==> config.mk <==
export PLATFORM = ihp-sg13g2
export DESIGN_NAME = shift_arbiter
export DESIGN_NICKNAME = d
export VERILOG_FILES = /design/src/rtl/shift_arb_pkg.sv /design/src/rtl/shift_core.sv /design/src/rtl/shift_arbiter.sv
export SDC_FILE = /design/constraint.sdc
export NUM_CORES = 1
export LEC_CHECK = 0
export ABC_AREA = 1
export BUFFER_PORTS_ARGS = -buffer_cell sg13g2_buf_2
export CORE_ASPECT_RATIO = 0.9
export CORE_UTILIZATION = 45
export DETAILED_ROUTE_END_ITERATION = 8
export PLACE_DENSITY = 0.7
export SETUP_SLACK_MARGIN = 0.2
export SYNTH_ARGS = -nofsm -noshare
export SYNTH_HDL_FRONTEND = slang
export SYNTH_HIERARCHICAL = 1
export SYNTH_SLANG_ARGS = --single-unit
==> constraint.sdc <==
create_clock -name clk -period 4.5 [get_ports clk]
set_input_delay 0.675 -clock clk [delete_from_list [all_inputs] [get_ports clk]]
set_output_delay 0.675 -clock clk [all_outputs]
set_load 0.005 [all_outputs]
==> src/rtl/shift_arb_pkg.sv <==
// shift_arb_pkg
//   Shared constants for the shift arbiter and its bit-serial shift core:
//   FSM state encoding, default datapath widths and shift-direction codes.
package shift_arb_pkg;

    // Default datapath sizes
    localparam int DEF_WIDTH = 16;
    localparam int DEF_CNT_W = 4;

    // Arbiter FSM states
    localparam logic [0:0] ST_IDLE  = 1'b0;
    localparam logic [0:0] ST_SHIFT = 1'b1;

    // Shift direction encoding on req_dir
    localparam logic DIR_LEFT  = 1'b0;
    localparam logic DIR_RIGHT = 1'b1;

endpackage

==> src/rtl/shift_core.sv <==
// shift_core
//   Iterative logical shifter: moves the loaded value one bit per step until
//   the remaining count reaches zero. Zero-filled, no sign extension.
//
// Ports:
//   clk         system clock
//   reset       synchronous active-low reset
//   load        capture load_value / load_dir / load_times
//   step        shift one position if count is nonzero
//   load_value  operand to shift
//   load_dir    DIR_LEFT or DIR_RIGHT
//   load_times  number of positions to shift
//   value       current (partially) shifted value
//   count_zero  no shifts remain; value is final
module shift_core
    import shift_arb_pkg::*;
#(
    parameter int WIDTH = DEF_WIDTH,
    parameter int CNT_W = DEF_CNT_W
) (
    input  logic             clk,
    input  logic             reset,
    input  logic             load,
    input  logic             step,
    input  logic [WIDTH-1:0] load_value,
    input  logic             load_dir,
    input  logic [CNT_W-1:0] load_times,
    output logic [WIDTH-1:0] value,
    output logic             count_zero
);

    logic [CNT_W-1:0] count;
    logic             dir;

    // Counts of WIDTH or more need no special case: the serial shifting
    // walks every bit out and leaves zero behind.
    always_ff @(posedge clk) begin
        if (!reset) begin
            value <= '0;
            count <= '0;
            dir   <= DIR_LEFT;
        end else if (load) begin
            value <= load_value;
            count <= load_times;
            dir   <= load_dir;
        end else if (step && (count != '0)) begin
            case (dir)
                DIR_RIGHT: value <= value >> 1;
                default:   value <= value << 1;
            endcase
            count <= count - 1'b1;
        end
    end

    assign count_zero = (count == '0);

endmodule

==> src/rtl/shift_arbiter.sv <==
// shift_arbiter
//   Shares one bit-serial shift_core between N_REQ requesters. A round-robin
//   pick in IDLE grants one requester, captures its operands and acks it;
//   the job then shifts one bit per clock and signals done with the result.
//
// Ports:
//   clk        system clock
//   reset      synchronous active-low reset (aborts any job silently)
//   req        per-requester level request, held until ack
//   req_value  operands, slice i = [i*WIDTH +: WIDTH]
//   req_dir    per-requester direction (1 = right, 0 = left)
//   req_times  shift counts, slice i = [i*CNT_W +: CNT_W]
//   ack        one-cycle pulse: request accepted, operands captured
//   done       one-cycle pulse: result valid for that requester
//   result     last completed result, held until the next completion
//   busy       a job is in flight
module shift_arbiter
    import shift_arb_pkg::*;
#(
    parameter int N_REQ = 4,
    parameter int WIDTH = DEF_WIDTH,
    parameter int CNT_W = DEF_CNT_W
) (
    input  logic                   clk,
    input  logic                   reset,
    input  logic [N_REQ-1:0]       req,
    input  logic [N_REQ*WIDTH-1:0] req_value,
    input  logic [N_REQ-1:0]       req_dir,
    input  logic [N_REQ*CNT_W-1:0] req_times,
    output logic [N_REQ-1:0]       ack,
    output logic [N_REQ-1:0]       done,
    output logic [WIDTH-1:0]       result,
    output logic                   busy
);

    localparam int OW = $clog2(N_REQ);

    logic [0:0]       state;
    logic [OW-1:0]    owner;
    logic [OW-1:0]    last_grant;
    logic [OW-1:0]    grant_idx;
    logic             grant_valid;
    logic             core_load;
    logic             core_step;
    logic [WIDTH-1:0] core_value;
    logic             core_zero;

    // Per-requester operand views
    logic [WIDTH-1:0] value_arr [N_REQ];
    logic [CNT_W-1:0] times_arr [N_REQ];

    for (genvar g = 0; g < N_REQ; g++) begin : g_unpack
        assign value_arr[g] = req_value[g*WIDTH +: WIDTH];
        assign times_arr[g] = req_times[g*CNT_W +: CNT_W];
    end

    // Round-robin pick: scan last_grant+1, +2, ... modulo N_REQ. The loop
    // runs farthest-first so the nearest requesting candidate is written last.
    int            cand;
    logic [OW-1:0] cand_idx;

    always_comb begin
        grant_valid = 1'b0;
        grant_idx   = '0;
        cand        = 0;
        cand_idx    = '0;
        for (int k = N_REQ; k >= 1; k--) begin
            cand = int'(last_grant) + k;
            if (cand >= N_REQ) cand = cand - N_REQ;
            cand_idx = OW'(cand);
            if (req[cand_idx]) begin
                grant_valid = 1'b1;
                grant_idx   = cand_idx;
            end
        end
    end

    // Arbitration happens only in IDLE; req activity during SHIFT is ignored.
    assign core_load = (state == ST_IDLE) && grant_valid;
    assign core_step = (state == ST_SHIFT);
    assign busy      = (state == ST_SHIFT);

    shift_core #(
        .WIDTH (WIDTH),
        .CNT_W (CNT_W)
    ) u_core (
        .clk        (clk),
        .reset      (reset),
        .load       (core_load),
        .step       (core_step),
        .load_value (value_arr[grant_idx]),
        .load_dir   (req_dir[grant_idx]),
        .load_times (times_arr[grant_idx]),
        .value      (core_value),
        .count_zero (core_zero)
    );

    // last_grant resets to the top index so requester 0 wins first.
    always_ff @(posedge clk) begin
        if (!reset) begin
            state      <= ST_IDLE;
            owner      <= '0;
            last_grant <= OW'(N_REQ - 1);
            ack        <= '0;
            done       <= '0;
            result     <= '0;
        end else begin
            ack  <= '0;
            done <= '0;
            case (state)
                ST_IDLE: begin
                    if (grant_valid) begin
                        owner          <= grant_idx;
                        ack[grant_idx] <= 1'b1;
                        state          <= ST_SHIFT;
                    end
                end
                ST_SHIFT: begin
                    // Completion cycle: the core has no shifts left.
                    if (core_zero) begin
                        result      <= core_value;
                        done[owner] <= 1'b1;
                        last_grant  <= owner;
                        state       <= ST_IDLE;
                    end
                end
                default: state <= ST_IDLE;
            endcase
        end
    end

endmodule

==> impl_metrics.tcl, run 1 <==
set metrics [dict create \
    status "completed" \
    final_common_cell "nand2_1" \
    period_share 0.513 \
    htree_levels 3 \
    multi_input_area_sq_um 3400 \
    cts_buffers 9 \
    fill_cells 859 \
    drc 0 \
    post_drt_wl_per_cell_microns 18.7 \
    slowest_stage "buf_1" \
    power-per-cell-area_nw_per_um2 260 \
    critPathLaunchType "input port" \
    fmax_ghz 0.433 \
    viasPerCell 4.76 \
    drive_gt1_frac 0.219 \
    die_w_microns 162 \
    worst_pin_slew_ns 0.240 \
    hold_viol 0 \
    hold_class "reg2reg" \
    numPortBuffers 114 \
    skew_ns 0.00855 \
    switchingPower_mw 0.831 \
    dr_wl_metal3_microns 6020 \
    via_count 3498 \
    synth.yosys.warnings 4 \
    cpPeakStageDelay_ns 0.17 \
    metal2Wirelength_microns 7580 \
    tap_cells 0 \
    seqPwrFrac 0.404 \
    r2r_start "last_grant[0]$_SDFFE_PN1P_" \
    cp_max_fo 8 \
    clockPowerShare 0.085 \
    die-area_sq_um 24200 \
    die_h_microns 149 \
    ios 115 \
    min-delay-start "result[5]$_SDFFE_PN0P_" \
    p_leak_nw 388 \
    ys_seq_area_frac 0.376 \
    cp_cell_sequence "buf_2 -> inv_1 -> nand2_1 -> nand2_1 -> nor2_2 -> nor2_2 -> nand2_2 -> nand3_1 -> nand2_2 -> buf_1 -> nand2_2 -> buf_1 -> buf_1 -> nor2b_1 -> nor2_1 -> nand2_1 -> nand2_1 -> o21ai_1 -> nor2_1 -> nand2_1 -> nand2_1 -> nor2_1" \
    syn-instance-count 551 \
    min_period_ns 2.31 \
    p_sw_frac 0.398 \
    fin_setup_tns_ns 0 \
    drv_fanout 0 \
    rr_worst_depth 20 \
    ctsHoldBuffers 0 \
    syn_to_final_growth_pct 22.9 \
    drtIter0Drc 96 \
    path_buf_inv 5 \
    synth_area_sq_um 6520 \
    layout.nets 821 \
    cpLargestDelayFamily "simple AND/OR/NAND/NOR gates" \
    ff2ff_setup_slack_ns 2.24 \
    cap_violations 0 \
    gp_congestion 0.590 \
    regArea_sq_um 2450 \
    worstSetupPathType "in2reg" \
    hold_depth 2 \
    grt_first_pass_wirelength_microns 22600 \
    dr.pass1.iters 4 \
    grt_util_all_layers 0.0806 \
    hpwl_microns 11800 \
    crit_arrival_ns 2.42 \
    clock_sinks 50 \
    layout_common_cells "124 x nand2_1, 114 x buf_2, 106 x nor2_1" \
    post-route-cell-area_sq_um 8010 \
    internal-power_mw 1.26 \
    coreArea_sq_um 13800 \
    insertion_delay_ns 0.23 \
    slew-limit-headroom 0.904 \
    drv_slew 0 \
    ys_types 24 \
    postRouteAntennaNets 0 \
    hold_end "result[5]$_SDFFE_PN0P_" \
    avgSynthCellArea_sq_um 11.8 \
    grt_pass1_vias 3707 \
    clk_pin_slew_ns 0.05 \
    post_dp_cell_area_sq_um 7850 \
    cts_max_path_buffers 2 \
    ys_ff_latch 50 \
    grt_max_degree 9 \
    r2r_end "u_core/value[9]$_SDFFE_PN0P_" \
    cts_resized 0 \
    pwr-share-comb 0.512 \
    setup_viol 0 \
    drt_wl_total_microns 13800 \
    gr-total-overflow 0 \
    root_buffer "buf_4" \
    crit_path_frequent_cell "nand2_1" \
    wl_metal4_microns 179 \
    placed_cells 720 \
    critPathRequiredTime_ns 4.62 \
    antenna_found_initial 0 \
    peakVddDrop_v 0.00427 \
    crit_path_end_kind "flop" \
    final_cells 735 \
    row_count 29 \
    initial_core_util 0.471 \
    rsz0062_at_grt "no" \
    cts_setup_buffers 0 \
    cts_tree "built" \
    antennaDiodeCount 0 \
]
## cell usage after synthesis, drive strengths merged
master | n | area, sq um
a21oi | 8 | 78.0
a22oi | 2 | 21.7
and3 | 1 | 12.7
buf | 23 | 272
dfrbpq | 50 | 2450
inv | 70 | 386
nand2 | 136 | 1030
nand2b | 4 | 36.3
nand3 | 12 | 109
nor2 | 111 | 824
nor2b | 71 | 713
nor3 | 23 | 209
o21ai | 34 | 308
tiehi | 2 | 14.5
xnor2 | 3 | 43.5
xor2 | 1 | 14.5
## worst reg2reg max path, stage by stage, from the launching register on
cell and delay (ns):
dfrbpq_1 0.19, buf_1 0.20, xnor2_1 0.21, nor2_2 0.11, nor2_2 0.07, nand2_2 0.07
nand3_1 0.06, nand2_2 0.12, buf_1 0.16, nand2_2 0.10, buf_1 0.17, buf_1 0.19
nor2b_1 0.06, nor2_1 0.07, nand2_1 0.06, nand2_1 0.04, o21ai_1 0.05, nor2_1 0.08
nand2_1 0.07, nand2_1 0.04, nor2_1 0.03
## layout make-up
class                   instances  area share
clock buffers                   9      0.0163
clock inverters                 6     0.00408
inverters                      70      0.0482
multi-input cells             406       0.424
repair buffers                144       0.156
flip-flops and latches         50       0.306
tie cells                      50      0.0453
## sequential cells by signal, summed over array words and instances (netlist names)
| name | flops |
|---|---|
| ack | 4 |
| last_grant | 2 |
| u_core/count | 4 |
| owner | 2 |
| result | 16 |
| busy | 1 |
| done | 4 |
| u_core/value | 16 |
| u_core/dir | 1 |
## cells by family (layout without fill, tap and decap cells)
kind of cell	Yosys count	count (layout)	synth area share
other cells	2	50	0.00223
flops	50	50	0.376
buf+inv	93	229	0.101
xor+xnor	4	4	0.00890
compound gates	44	44	0.0626
simple gates	358	358	0.450
## metal layers
layer	part of all wire	global-route usage	up-vias
Metal3	0.44	0.127	40
Metal2	0.55	0.204	1445
Metal4	0.013	0	0
Metal1	-	-	2013
Metal5	0	0	-
## per-stage QoR
stage          setup slack [ns]  hold slack, ns  power (mW)  utilization
2_1_floorplan              2.60           0.249        1.70            -
3_3_place_gp               2.06           0.263        1.90        0.567
3_5_place_dp               1.96           0.269        1.92        0.567
4_1_cts                    2.21           0.292        2.10        0.579
5_1_grt                    1.91           0.308        2.29        0.579
6_report                   2.19           0.291        2.09        0.579
## how the worst max path moves through the flow
| stage | to | depth (start not counted) | slack, ns | start |
|---|---|---|---|---|
| 6_report | u_core/value[7]$_SDFFE_PN0P_ | 22 | 2.19 | req[2] |
| 5_1_grt | u_core/value[9]$_SDFFE_PN0P_ | 20 | 1.91 | last_grant[0]$_SDFFE_PN1P_ |
| 4_1_cts | u_core/value[7]$_SDFFE_PN0P_ | 22 | 2.21 | req[2] |
| 3_5_place_dp | u_core/value[7]$_SDFFE_PN0P_ | 22 | 1.96 | req[2] |
| 3_3_place_gp | u_core/value[7]$_SDFFE_PN0P_ | 22 | 2.06 | req[0] |
| 2_1_floorplan | u_core/value[10]$_SDFFE_PN0P_ | 15 | 2.60 | req[3] |
## power by group through the flow
| stage | registers (mW) | clock network, mW | logic (mW) |
|---|---|---|---|
| global route | 0.857 | 0.202 | 1.24 |
| CTS | 0.845 | 0.184 | 1.07 |
| global placement | 0.851 | 0 | 1.04 |
| floorplan | 0.835 | 0 | 0.869 |
| finish | 0.842 | 0.177 | 1.07 |
| detailed placement | 0.854 | 0 | 1.07 |
(Power assumes the default switching activity.)
==> run 2: changes to the inputs <==
- PLACE_DENSITY: 0.7 -> 0.73
- clock period: 4.5 -> 2 ns (I/O delays scaled with it)
==> run 2 against run 1 <==
Non-clock buffer count rose by 32. Count of clock-buffer cells in the layout did not move. Flip-flop and latch count did not move. Clock skew rose by 0.0027 ns. Wire length rose by 7.9%. Critical path type is now reg2reg. Largest power group unchanged.
==> impl_metrics.tcl, run 2 (same netlist as run 1, synthesis figures left out) <==
set metrics [dict create \
    cpPeakStageDelay_ns 0.24 \
    clk_pin_slew_ns 0.06 \
    grt_util_all_layers 0.0809 \
    antenna_found_initial 0 \
    drtIter0Drc 178 \
    coreArea_sq_um 13800 \
    path_buf_inv 4 \
    power-per-cell-area_nw_per_um2 634 \
    critPathRequiredTime_ns 2.12 \
    hold_class "in2reg" \
    peakVddDrop_v 0.0112 \
    p_leak_nw 362 \
    clock_sinks 50 \
    layout.nets 853 \
    hold_viol 0 \
    wl_metal4_microns 234 \
    cts_tree "built" \
    die-area_sq_um 24200 \
    cts_max_path_buffers 2 \
    finalPower_mw 5.48 \
    antennaDiodeCount 0 \
    tap_cells 0 \
    root_buffer "buf_4" \
    ctsHoldBuffers 0 \
    critPathLaunchType "flop" \
    fill_cells 817 \
    gp_congestion 0.572 \
    die_w_microns 162 \
    drive_gt1_frac 0.316 \
    status "completed" \
    final_common_cell "buf_2" \
    cpLargestDelayFamily "simple AND/OR/NAND/NOR gates" \
    grt_pass1_vias 3685 \
    drc 0 \
    crit_path_frequent_cell "nand2_2" \
    metal2Wirelength_microns 8380 \
    hpwl_microns 12000 \
    crit_arrival_ns 1.89 \
    skew_ns 0.0113 \
    syn_to_final_growth_pct 32.6 \
    row_count 29 \
    largest_registers "result (16), u_core/value (16)" \
    min_period_ns 1.76 \
    dr.pass1.iters 4 \
    grt_max_degree 9 \
    slowest_stage "dfrbpq_2" \
    htree_levels 3 \
    highest_layer "Metal4" \
    worst_pin_slew_ns 0.223 \
    via_count 3695 \
    viasPerCell 4.82 \
    period_share 0.882 \
    insertion_delay_ns 0.24 \
    slew-limit-headroom 0.911 \
    gr-total-overflow 0 \
    post_drt_wl_per_cell_microns 19.4 \
    cts_buffers 9 \
    die_h_microns 149 \
    layout_common_cells "123 x buf_2, 96 x nand2_1, 94 x nor2_1" \
    postRouteAntennaNets 0 \
    dr_wl_metal3_microns 6260 \
    fmax_ghz 0.567 \
    grt_first_pass_wirelength_microns 22400 \
    ios 115 \
    cp_cell_sequence "xnor2_1 -> buf_1 -> o21ai_1 -> nand2_1 -> a21oi_2 -> nand2_2 -> buf_2 -> buf_8 -> nor2b_2 -> nor2_1 -> nand2_1 -> nand2_2 -> inv_2 -> a21oi_2 -> nand2_2 -> nand2_2 -> nor2_2" \
    drv_fanout 0 \
    rsz0062_at_grt "yes" \
    numPortBuffers 114 \
    worstSetupPathType "reg2reg" \
    cp_max_fo 6 \
    drt_wl_total_microns 14900 \
    drv_slew 0 \
    initial_core_util 0.471 \
    setup_viol 0 \
    fin_setup_tns_ns 0 \
    cap_violations 0 \
    crit_path_end_kind "flop" \
]
-- run 2: cell types whose count changed in the layout (fill, tap and decap cells not counted), sizes merged --
cell	previous run	this run
buf	153	185
-- run 2: area by class of cell --
cell class	instances	area (sq um)	area share
Clock buffer	9	131	0.0151
Sequential cell	50	2450	0.284
Clock inverter	6	32.7	0.00378
Inverter	70	388	0.0449
Timing Repair Buffer	176	1660	0.192
Multi-Input combinational cell	406	3620	0.419
Tie cell	50	363	0.0420
-- run 2: worst paths after layout --
check | startpoint | to | slack, ns | cells past startpoint
worst max-delay path | last_grant[0]$_SDFFE_PN1P_ | u_core/count[1]$_SDFFE_PN0P_ | 0.24 | 17
worst min-delay path | reset | last_grant[0]$_SDFFE_PN1P_ | 0.25 | 2
worst max register to register | last_grant[0]$_SDFFE_PN1P_ | u_core/count[1]$_SDFFE_PN0P_ | 0.24 | 17
worst min register to register | result[14]$_SDFFE_PN0P_ | result[14]$_SDFFE_PN0P_ | 0.29 | 2
-- run 2: repair_timing --
| action | CTS | global route |
|---|---|---|
| pin swaps | 1 | 29 |
| setup buffers | 4 | 21 |
| endpoints found under the setup margin | 16 | 20 |
| gates resized for setup | 8 | 86 |
| gates cloned | 0 | 0 |
-- run 2: power breakdown --
part,switching (mW),internal [mW],total (mW)
Sequential,0.139,1.77,1.91
Clock,0.228,0.175,0.403
Combinational,1.79,1.38,3.17
Total,2.16,3.32,5.48
-- run 2: layer usage --
metal	up-vias	track usage
Metal1	2074	-
Metal2	1568	0.208
Metal5	-	0
Metal4	0	0.000762
Metal3	53	0.126
-- run 2: metrics by stage --
stage	cell area [sq um]	std cells	utilization	worst slack (ns)	hold WS, ns
floorplan	6870	599	-	0.477	0.249
global placement	7910	727	0.572	0.129	0.263
detailed placement	7910	727	0.572	0.0419	0.269
CTS	8130	746	0.587	0.187	0.246
global route	8650	767	0.625	0.123	0.235
finish	8650	767	0.625	0.236	0.255
==> run 3: changes to the inputs <==
- CAP_MARGIN: not set -> 20
- PLACE_DENSITY: 0.73 -> 0.75
- SYNTH_HIERARCHICAL: 1 -> not set
==> run 3 against run 2 <==
Area after synthesis fell by 11%. Global-route usage grew 0.26 points. Clock skew down 0.0070 ns. Synthesized cell count shrank 23%. Utilization is 3.3 points lower. Wire length down 8.7%. Power down 16%. Flip-flop and latch count did not move. Via count down 8.3%. Combinational power fell by 29%. Clock power fell by 2%. Non-clock buffer count decreased by 9. Critical path type unchanged. Highest routed layer unchanged.
==> impl_metrics.tcl, run 3 <==
set metrics [dict create \
    largest_registers "result (16), u_core.value (16)" \
    power-per-cell-area_nw_per_um2 616 \
    synth_compound_area_frac 0.182 \
    synth_area_sq_um 5780 \
    numPortBuffers 114 \
    worst_pin_slew_ns 0.204 \
    critPathRequiredTime_ns 2.11 \
    yosys-top-cells-area "dfrbpq_1 42%, nand2_1 14%, o21ai_1 8.0%" \
    worstSetupPathType "reg2reg" \
    grt_util_all_layers 0.0835 \
    drv_slew 0 \
    regArea_sq_um 2450 \
    cap_violations 0 \
    synth.yosys.warnings 1 \
    synth_common_cells "108 x nand2_1, 51 x o21ai_1, 50 x dfrbpq_1, 30 x a21oi_1, 28 x inv_1" \
    viasPerCell 5.35 \
    p_leak_nw 347 \
    grtUsagemetal3 0.142 \
    hold_viol 0 \
    die-area_sq_um 22000 \
    fmax_ghz 0.612 \
    synth_comb_area_leader "simple AND/OR/NAND/NOR gates" \
    min_period_ns 1.63 \
    critPathLaunchType "flop" \
    drive_gt1_frac 0.272 \
    cp_max_fo 8 \
    postRouteAntennaNets 0 \
    clock_sinks 50 \
    rsz0062_at_grt "no" \
    synth_most_common_cell "nand2_1" \
    grt_max_degree 9 \
    cts_tree "built" \
    final_common_cell "buf_2" \
    crit_path_end_kind "flop" \
    status "completed" \
    drt_wl_total_microns 13600 \
    ys_ff_latch 50 \
    cts_max_path_buffers 2 \
    post-route-cell-area_sq_um 7460 \
    setup_viol 0 \
    initial_core_util 0.459 \
    hold_class "in2reg" \
    skew_ns 0.00429 \
    fill_cells 753 \
    synthSimpleGateAreaFrac 0.301 \
    syn_to_final_growth_pct 29.1 \
    ctsHoldBuffers 0 \
    fin_setup_tns_ns 0 \
    grt_pass1_vias 3496 \
    avgSynthCellArea_sq_um 13.5 \
    clk_pin_slew_ns 0.05 \
    antennaDiodeCount 0 \
    ff2ff_setup_slack_ns 0.37 \
    ios 115 \
    slowest_stage "dfrbpq_2" \
    syn-instance-count 427 \
    dr.pass1.iters 4 \
    crit_arrival_ns 1.74 \
    synth_top_flop_cell "dfrbpq_1" \
    die_w_microns 154 \
    synth_top_cell_area_share 0.424 \
    htree_levels 3 \
    insertion_delay_ns 0.24 \
    drv_fanout 0 \
    root_buffer "buf_4" \
    fin_util 0.592 \
    layout_common_cells "118 x buf_2, 108 x nand2_1, 51 x o21ai_1" \
    post_drt_wl_per_cell_microns 21.4 \
    metal4_usage 0.00171 \
    cpPeakStageDelay_ns 0.23 \
    ys_types 30 \
    coreArea_sq_um 12600 \
    gr-total-overflow 0 \
    layout.nets 719 \
    post-synth-top-area-cell "dfrbpq_1" \
    hpwl_microns 11100 \
    multi_input_area_sq_um 2850 \
    grtUsagemetal2 0.198 \
    cp_cell_sequence "buf_2 -> xor2_1 -> nor2_1 -> nor2_1 -> a21oi_2 -> inv_4 -> nor2_2 -> buf_2 -> nand2_2 -> nor2b_1 -> nand2_1 -> nand2_2 -> a21oi_2" \
    drtIter0Drc 216 \
    peakVddDrop_v 0.0134 \
    synth.area.mux_share 0 \
    period_share 0.816 \
    tap_cells 0 \
    via_count 3389 \
    row_count 28 \
    synth_xor_area_frac 0.0100 \
    grt_first_pass_wirelength_microns 20900 \
    slew-limit-headroom 0.919 \
    gp_congestion 0.577 \
    post_dp_cell_area_sq_um 7180 \
    cts_buffers 9 \
    die_h_microns 143 \
    grt_busiest_layer "Metal2" \
    ys_seq_area_frac 0.424 \
    drc 0 \
    antenna_found_initial 0 \
    finalPower_mw 4.60 \
]
run 3: cell count changes after synthesis, moves of 12 or more:
cell and change:
nand2_2 +12, nor2b_1 -43, nand2_1 -16, inv_1 -41, nor3_1 -16, nor2b_2 -19, nor2_1 -85, o21ai_1 +17
a21oi_1 +23, a22oi_1 +14
run 3: area by class of cell:
cell class,instances,area share
clock inverters,6,0.00438
multi-input cells,320,0.382
repair buffers,167,0.193
flip-flops and latches,50,0.329
inverters,31,0.0253
clock buffers,9,0.0175
tie cells,50,0.0486
run 3: per-stage QoR:
step	hold slack, ns	instances	worst slack [ns]
final	0.232	633	0.367
after global routing	0.216	633	0.206
after CTS	0.216	620	0.211
after detailed placement	0.287	605	0.235
after global placement	0.281	605	0.281
after floorplan	0.264	476	0.667
run 3: report_power, final:
part / switching, mW / total (mW) / internal [mW]
logic: 1.36 / 2.24 / 0.883
clock network: 0.220 / 0.395 / 0.175
registers: 0.148 / 1.96 / 1.81
run 3: critical path, delay by kind of cell (launching register included):
kind	cells	cell delay [ns]
AO/OA/AOI/OAI	2	0.21
XOR/XNOR	1	0.13
buffers and inverters	3	0.35
flip-flops	1	0.23
AND/OR/NAND/NOR	7	0.59
run 3: what timing repair did:
action	in CTS	in global routing
setup endpoints to repair	0	25
resized for setup	0	5
endpoints found under the hold margin	0	0
setup buffers	0	13
run 3: metal layers:
| layer | up-vias | wire length, microns |
|---|---|---|
| Metal5 | - | 0 |
| Metal4 | 0 | 448 |
| Metal3 | 76 | 6220 |
| Metal2 | 1497 | 6900 |
| Metal1 | 1816 | - |
run 3: cell families after synthesis:
logic type	count (synthesis)
simple gates	209
buf+inv	56
flops	50
compound gates	107
other cells	1
xor+xnor	4
run 3: path summary, 6_finish.rpt:
| kind | from | end | cells past startpoint |
|---|---|---|---|
| setup / recovery | last_grant[0]$_SDFFE_PN1P_ | u_core.value[13]$_SDFFE_PN0P_ | 13 |
| hold / removal | reset | result[2]$_SDFFE_PN0P_ | 3 |
| setup reg to reg | last_grant[0]$_SDFFE_PN1P_ | u_core.value[13]$_SDFFE_PN0P_ | 13 |
| hold reg to reg | owner[1]$_SDFFE_PN0P_ | done[1]$_SDFF_PN0_ | 1 |
